$ cat config.mk
export PLATFORM = ihp-sg13g2
export DESIGN_NAME = pwm_generator
export DESIGN_NICKNAME = d
export VERILOG_FILES = /design/src/rtl/pwm_generator.sv
export SDC_FILE = /design/constraint.sdc
export NUM_CORES = 1
export LEC_CHECK = 0
export BUFFER_PORTS_ARGS = -buffer_cell sg13g2_buf_1
export CORE_AREA = 17 17 80 83
export CTS_CLUSTER_DIAMETER = 80
export DETAILED_ROUTE_END_ITERATION = 10
export DIE_AREA = 0 0 97 100
export GPL_TIMING_DRIVEN = 0
export HOLD_SLACK_MARGIN = 0.12
export PLACE_DENSITY = 0.54
export SETUP_SLACK_MARGIN = 0.05
export SLEW_MARGIN = 5
export SYNTH_ARGS = -nofsm -noshare
export SYNTH_HDL_FRONTEND = slang
export SYNTH_SLANG_ARGS = --single-unit
$ cat constraint.sdc
create_clock -name clk -period 3 [get_ports clk]
set_clock_uncertainty 0.2 [all_clocks]
set_input_delay 0.6 -clock clk [delete_from_list [all_inputs] [get_ports clk]]
set_output_delay 0.6 -clock clk [all_outputs]
set_load 0.05 [all_outputs]
$ cat src/rtl/pwm_generator.sv
// 8-bit free-running PWM generator: 256-clock period, registered pwm_out and period_start.
// Define PWM_GENERATOR_SHADOW_EN to latch duty only at period boundaries (glitch-free update).
module pwm_generator (
  input  logic       clk,
  input  logic       rst,
  input  logic [7:0] duty,
  output logic       pwm_out,
  output logic       period_start
);

  logic [7:0] cnt;
  logic [7:0] cnt_next;
  logic       wrap;
  logic [7:0] duty_eff;

  assign cnt_next = cnt + 8'd1;
  assign wrap     = (cnt_next == 8'd0);

`ifdef PWM_GENERATOR_SHADOW_EN
  logic [7:0] duty_shadow;

  always_ff @(posedge clk) begin
    if (rst) begin
      duty_shadow <= 8'd0;
    end else if (wrap) begin
      duty_shadow <= duty;
    end
  end

  // At the wrap edge the shadow is being loaded this same edge, so compare against
  // the incoming duty; the cnt == 0 cycle then already reflects the new value.
  assign duty_eff = wrap ? duty : duty_shadow;
`else
  assign duty_eff = duty;
`endif

  always_ff @(posedge clk) begin
    if (rst) begin
      cnt          <= 8'd0;
      pwm_out      <= 1'b0;
      period_start <= 1'b0;
    end else begin
      cnt          <= cnt_next;
      pwm_out      <= (cnt_next < duty_eff);
      period_start <= wrap;
    end
  end

endmodule

# [After elaboration in Yosys (flattened, before gate mapping)]
# Index checks and enable logic that the tools add are counted.
[word_totals] regBits=10 word_cells=6
[classes] n_addsub=1 magnitude_cmp=1 reduce_logical=1
[op_table] operator="8-bit by 1-bit adder with 8-bit output, second input constant" count=1
[op_table] operator="8-bit logical NOT" count=1
[op_table] operator="8-bit < comparator" count=1

# [Longest topological paths before layout]
# Gate-level depths: netlist of run 1.
[depth] ltp_word=2 ltp_mapped=6 mapped_depth_nobuf=6

# [Worst setup path before layout of run 1]
# OpenSTA, ideal clock, no wires.
[synth_path] path_kind="input port to flip-flop" startpoint="in duty[3]" endpoint="reg pwm_out" setup_ps=138 arrival_ps=1116 slack_ps=1545 path_stages=6 path_buffers=0 cell_sequence="nand2b_1 a21oi_1 nor3_1 a221oi_1 o21ai_1 a221oi_1"
[synth_between] elab_chain_cells=1
[synth_rtl] element="start, declared" line="6" text="input logic [7:0] duty,"
[synth_rtl] element="8-bit < comparator" line="44" text="pwm_out <= (cnt_next < duty_eff);"
[synth_rtl] element="end signal, assigned" line="44"
[synth_rtl] element="end, declared" line="7" text="output logic pwm_out,"
# No other way between the ends.
# A chain may end at the register's enable or synchronous reset.

# [Final worst setup path of run 1]
[layout_path] startpoint="in duty[2]" endpoint="reg pwm_out"
# Same word-level chain as after synthesis.

==> impl_metrics.csv, run 1 <==
group,metric,value,unit
power,irDropWorstVdd,0.5355,mV
setup_path,path_cells,"buf_1, nand2b_1, o21ai_1, o21ai_1, a221oi_1, o21ai_1, a221oi_1",
clock_network,cts_setup_buffers,0,
synth,synth_area,1127,µm²
synth,synth_comb_area_leader,"simple AND/OR/NAND/NOR gates",
global_route,grt_start_max_net_pins,9,
final_layout,fin_area,1299,µm²
synth,yosys_warnings,1,
detailed_routing,ant_nets,0,
sta,slew_headroom,91.36,%
synth,ys_ff_latch,10,
clock_network,cts.sinks,10,
run,cap_violations,0,
clock_network,clock_latency,0.16,ns
clock_network,htree_num_levels,1,
detailed_routing,wl_metal2,1048,µm
synth,synth_mux_area_share,1.610,%
setup_path,path_max_fanout,5,
worst_hold_path,hp-class,"register to register",
detailed_routing,vias,536,
die,num_rows,16,
setup_path,crit_top_cell,"o21ai_1",
sta,tightest_slew,0.2167,ns
place,port_buffers,10,
final_layout,fill_cells,258,
global_route,track_usage,2.964,%
final_layout,layout.nets,112,
clock_network,clkTransAtPathRegs,0.06,ns
die,dieArea,9700,µm²
die,start_util,29.86,%
global_route,grt_pass1_wl,2959,µm
setup_path,arrival,1.32,ns
sta,hold_viol,0,
detailed_routing,metal3WireLength,716,µm
place,placed_area,1272,µm²
place,place_hpwl,1481,µm
sta,min_period_over_period,49.83,%
synth,synth_xor_area_share,9.018,%
power,power_density,198.8,nW/µm²
final_layout,antenna_cells,0,
setup_path,path_class,"input pin to register",
clock_network,cts_resized,0,
clock_network,cts_tree,"built",
setup_path,slowest_stage,"a221oi_1",
sta,max_freq,668.9,MHz
sta,fanout_violations,0,
detailed_routing,drtPass1Iterations,4,
power,p_sw_share,17.62,%
run_status,outcome,"complete, no violations",
clock_network,cts-root-buf,"buf_2",
setup_path,critPathLaunchType,"input pin",
synth,synth-compound-area-share,16.42,%
setup_path,ff2ff_setup_slack,1.57,ns
global_route,grt_overflow,0,
detailed_routing,viasPerCell,5.360,
detailed_routing,wirelength,1784,µm
detailed_routing,wl_metal4,20,µm
die,core_area,3774,µm²
power,p_seq_share,72.2,%
setup_path,cpPeakStageDelay,0.16,ns
global_route,antenna_found_initial,0,
setup_path,worstPathRequired,2.82,ns
synth,netlist-cell-type-count,22,
power,leakage,156.0,nW
sta,fin_crit,1.495,ns
power,power.internal,212.6,µW
final_layout,drive_gt1_share,5.000,%
sta,hold_slack,0.1469,ns
die,ios,12,
clock_network,cts_buffers,3,
clock_network,postCtsHoldBufs,0,
detailed_routing,drt_iter0_drc,15,
synth,synth_cells,77,
die,die_y,100,µm
sta,tns,0,ns
final_layout,area_delta_synth_final,15.30,%
detailed_routing,post_drt_wl_per_cell,17.84,µm
setup_path,end_kind,"register",
die,tapCellCount,0,
power,clock_power_share,19.1,%
sta,slew_violations,0,
detailed_routing,drc,0,
global_route,first_global_vias,508,
die,die_x,97,µm
sta,setup_violations,0,
clock_network,clockBufferDepth,2,
place,place.gp.congestion,0.4393,
synth,yosys.area_share.simple,25.28,%
synth,ys_seq_area_share,43.48,%
power,switching_power,45.51,µW
synth,syn_area_per_cell,14.63,µm²
sta,rsz0062_at_grt,"no",
power,pwr-share-comb,8.7,%
[state kept, by name (all words and copies together), names as in the netlist]
register and flops:
cnt 8, period_start 1, pwm_out 1
[synth_stat cells]
cell,count,area share (%)
nor4_1,1,0.97
inv_1,6,2.9
tiehi,1,0.64
nor3_1,1,0.81
nand2b_1,4,3.2
a21o_1,1,1.1
xor2_1,2,2.6
a221oi_1,3,3.9
mux2_1,1,1.6
nor2b_1,5,4.0
a22oi_1,1,0.96
xnor2_1,5,6.4
dfrbpq_1,10,43
nor2_1,12,7.7
nand2_2,1,0.97
nand2_1,4,2.6
nand3_1,3,2.4
and4_2,1,1.4
a21oi_1,7,5.6
buf_1,1,0.64
and3_1,1,1.1
o21ai_1,6,4.8
[power by group through the flow]
stage	combinational [mW]	clock (mW)	sequential, mW
3_3_place_gp	0.0215	0	0.190
2_1_floorplan	0.0143	0	0.190
4_1_cts	0.0225	0.0526	0.186
6_report	0.0224	0.0493	0.187
3_5_place_dp	0.0224	0	0.190
5_1_grt	0.0263	0.0594	0.186
[cells by family (layout without fill, tap and decap cells)]
kind of cell,Yosys count,count (layout)
AND/OR/NAND/NOR,33,33
flip-flops,10,10
XOR/XNOR,7,7
buffers and inverters,7,21
other,1,10
multiplexers,1,1
AO/OA/AOI/OAI,18,18
[final cells by class]
| cell class | count | area, µm² | share of cell area, % |
|---|---|---|---|
| multi-input combinational | 59 | 589.7 | 45.39 |
| sequential | 10 | 489.9 | 37.71 |
| timing repair buffer | 11 | 79.83 | 6.145 |
| tie | 10 | 72.58 | 5.587 |
| inverter | 6 | 32.66 | 2.514 |
| clock buffer | 3 | 27.22 | 2.095 |
| buffer | 1 | 7.258 | 0.5587 |
[through the flow]
stage | std cells | util (%) | total power [mW] | worst slack [ns]
floorplan | 86 | - | 0.2044 | 1.545
global placement | 96 | 33.51 | 0.2114 | 1.339
detailed placement | 97 | 33.70 | 0.2123 | 1.329
CTS | 100 | 34.42 | 0.2614 | 1.508
global route | 100 | 34.42 | 0.2719 | 1.382
finish | 100 | 34.42 | 0.2583 | 1.505
[worst max-delay path, delay by kind of cell]
kind	cells	cell delay, ns
simple gates	1	0.09
buf+inv	1	0.10
compound gates	5	0.53
[layer usage]
metal   vias to the layer above  track usage, %  share of wire, %
Metal5                        -               0                 0
Metal4                        0               0               1.1
Metal3                        8           4.026                40
Metal2                      221           8.524                59
Metal1                      307               -                 -
[worst paths after layout]
path / from / endpoint / depth (start not counted)
worst max register to register: cnt[1] / pwm_out / 5
worst min-delay path: cnt[7] / period_start / 2
worst min register to register: cnt[7] / period_start / 2
worst max-delay path: duty[2] / pwm_out / 7
[cell usage in the layout, fill, tap and decap left out, drive strengths merged, types with 2 or more instances in the layout]
master   n
nor2    12
nor2b    5
xor2     2
o21ai    6
nand3    3
xnor2    5
nand2b   4
inv      6
tiehi   10
a221oi   3
a21oi    7
nand2    5
buf     15
dfrbpq  10
No activity file was read; power rests on OpenSTA's default activity.
==> inputs of run 2 (changes only) <==
--- a/config.mk
+++ b/config.mk
@@ -5,6 +5,7 @@
 export SDC_FILE = /design/constraint.sdc
 export NUM_CORES = 1
 export LEC_CHECK = 0
+export ABC_AREA = 1
 export BUFFER_PORTS_ARGS = -buffer_cell sg13g2_buf_1
 export CORE_AREA = 17 17 80 83
 export CTS_CLUSTER_DIAMETER = 80
@@ -12,7 +13,7 @@
 export DIE_AREA = 0 0 97 100
 export GPL_TIMING_DRIVEN = 0
 export HOLD_SLACK_MARGIN = 0.12
-export PLACE_DENSITY = 0.54
+export PLACE_DENSITY = 0.51
 export SETUP_SLACK_MARGIN = 0.05
 export SLEW_MARGIN = 5
 export SYNTH_ARGS = -nofsm -noshare
==> constraint.sdc (replaced) <==
create_clock -name clk -period 1.5 [get_ports clk]
set_clock_uncertainty 0.2 [all_clocks]
set_input_delay 0.3 -clock clk [delete_from_list [all_inputs] [get_ports clk]]
set_output_delay 0.3 -clock clk [all_outputs]
set_load 0.05 [all_outputs]
==> run 2 against run 1 <==
- non-clock buffer count rose by 5
- cell area fell by 6.7%
- combinational power rose by 79%
- final cell count rose by 1.0%
- clock power rose by 92%
- die area did not move
- worst hold slack got worse by 0.023 ns
- setup slack got worse by 1.4 ns
- critical endpoint unchanged
- synthesized area fell by 12%
- sequential share of layout area rose by 3.0 points
- critical path depth did not move
==> impl_metrics.csv, run 2 <==
group,metric,value,unit
clock_network,cts_buffers,3,
final_layout,multi_input_area,440.9,µm²
sta,hold_viol,0,
detailed_routing,metal3WireLength,613,µm
detailed_routing,viasPerCell,4.832,
global_route,track_usage,2.663,%
setup_path,critPathLaunchType,"register",
place,place.gp.congestion,0.4550,
synth,synth_cells,72,
synth,ys_ff_latch,10,
final_layout,layout.nets,113,
clock_network,cts.sinks,10,
synth,ys.flop_type,"dfrbpq_1",
power,irDropWorstVdd,2.092,mV
synth,synthTopCellsByCount,"15 x nor2_1, 12 x nand2_1, 10 x dfrbpq_1, 10 x inv_1, 7 x a21oi_1",
sta,min_period_over_period,92.19,%
clock_network,htree_num_levels,1,
power,leakage,163.5,nW
setup_path,end_kind,"register",
die,tapCellCount,0,
detailed_routing,drc,0,
power,total_power,506.7,µW
detailed_routing,post_drt_wl_per_cell,16.33,µm
global_route,antenna_found_initial,0,
setup_path,path_max_fanout,4,
global_route,grt_start_max_net_pins,9,
global_route,first_global_vias,481,
synth,synthTopCellsByArea,"dfrbpq_1 49%, nor2_1 11%, nand2_1 8.8%, a21oi_1 6.4%, inv_1 5.5%",
synth,yosysTopAreaCell,"dfrbpq_1",
synth,synth_most_common_cell,"nor2_1",
sta,worst_slack,0.1171,ns
sta,fanout_violations,0,
sta,slew_violations,0,
clock_network,postCtsHoldBufs,0,
detailed_routing,wl_metal4,24,µm
global_route,grt_overflow,0,
detailed_routing,vias,488,
synth,yosys_warnings,1,
synth,synth_top_cell_area_share,49.36,%
clock_network,cts-root-buf,"buf_2",
global_route,grt_pass1_wl,2628,µm
synth,synth_area,992.5,µm²
sta,rsz0062_at_grt,"yes",
final_layout,fin_area,1212,µm²
detailed_routing,wirelength,1649,µm
final_layout,top_regs,"cnt (8), period_start (1), pwm_out (1)",
synth,syn_area_per_cell,13.78,µm²
sta,max_freq,723.1,MHz
final_layout,regMostFlops,"cnt",
setup_path,worstPathRequired,1.35,ns
setup_path,path_class,"register to register",
final_layout,fill_cells,259,
sta,fin_crit,1.383,ns
place,dp_slack,0.009040,ns
final_layout,mostFrequentLayoutCells,"17 x buf_1, 15 x nor2_1, 12 x nand2_1",
die,ios,12,
sta,slew_headroom,91.32,%
final_layout,largest_register_ffs,8,
final_layout,finish.utilization,32.12,%
detailed_routing,ant_nets,0,
run_status,outcome,"complete, no violations",
detailed_routing,drt_iter0_drc,26,
die,dieArea,9700,µm²
clock_network,clkTransAtPathRegs,0.06,ns
place,placed_area,1138,µm²
die,start_util,26.30,%
final_layout,antenna_cells,0,
final_layout,area_delta_synth_final,22.12,%
die,die_y,100,µm
clock_network,clock_latency,0.16,ns
sta,setup_violations,0,
setup_path,arrival,1.23,ns
die,core_area,3774,µm²
final_layout,drive_gt1_share,7.921,%
sta,tns,0,ns
detailed_routing,maxUsedRoutingLayer,"Metal4",
place,place_hpwl,1294,µm
die,die_x,97,µm
run,cap_violations,0,
sta,tightest_slew,0.2177,ns
detailed_routing,drtPass1Iterations,4,
die,num_rows,16,
place,port_buffers,11,
clock_network,clockBufferDepth,2,
detailed_routing,wl_metal2,1011,µm
worst_hold_path,hp-class,"register to register",
final_layout,regArea,493.5,µm²
final_layout,layout_commonest_cell,"buf_1",
power,power_density,418.1,nW/µm²
clock_network,cts_tree,"built",
synth,netlist-cell-type-count,15,
synth,ys_seq_area_share,49.36,%
run 2: cell types whose count changed after synthesis, sizes merged, moves of 2 or more:
cell	previous run	this run
nand2	5	13
o21ai	6	2
nand2b	4	2
xnor2	5	3
a221oi	3	0
and2	0	2
xor2	2	0
nor2	12	16
inv	6	10
nor2b	5	0
run 2: power breakdown:
part / switching [mW] / total (mW) / internal [mW]
Combinational: 0.0246 / 0.0400 / 0.0155
Sequential: 0.00399 / 0.372 / 0.368
Clock: 0.0550 / 0.0949 / 0.0398
run 2: metal layers:
| layer | GRT usage (%) | vias up |
|---|---|---|
| Metal4 | 0 | 0 |
| Metal3 | 3.380 | 10 |
| Metal2 | 7.991 | 198 |
| Metal1 | - | 280 |
| Metal5 | 0 | - |
run 2: through the flow:
step | hold slack [ns] | cells
2_1_floorplan | 0.08307 | 81
3_3_place_gp | 0.1047 | 92
5_1_grt | 0.1468 | 101
4_1_cts | 0.1274 | 96
3_5_place_dp | 0.1096 | 92
6_report | 0.1238 | 101
run 2: cell families (layout without fill, tap and decap cells):
kind of cell / count (synthesis) / in the layout / synth area share (%)
xor+xnor: 3 / 3 / 4.388
other cells: 1 / 10 / 0.7313
simple gates: 38 / 38 / 30.35
buf+inv: 10 / 30 / 5.484
flops: 10 / 10 / 49.36
compound gates: 10 / 10 / 9.689
run 2: what timing repair did:
action / CTS / global route
hold endpoints to repair: 0 / 0
setup endpoints to repair: 1 / 2
resized for setup: 0 / 2
pin swaps: 1 / 4
cloned: 0 / 0
setup buffers: 1 / 5
run 2: final cells by class:
cell class | count | share of cell area (%)
flip-flops and latches | 10 | 40.72
multi-input cells | 51 | 36.38
repair buffers | 17 | 10.18
tie cells | 10 | 5.988
inverters | 10 | 4.491
clock buffers | 3 | 2.246
run 2: worst max-delay path, stage by stage (launching register included):
cell and delay (ns):
dfrbpq_2 0.21, nand3_1 0.14, nor2_2 0.11, nand3_1 0.20, o21ai_1 0.17, nand2_2 0.10, o21ai_1 0.10, a21oi_1 0.04
run 2: worst paths after layout:
check / from / endpoint / slack [ns] / cells after the start
hold reg to reg: cnt[7] / period_start / 0.12 / 2
setup / recovery: cnt[1] / pwm_out / 0.12 / 7
setup reg to reg: cnt[1] / pwm_out / 0.12 / 7
hold / removal: cnt[7] / period_start / 0.12 / 2
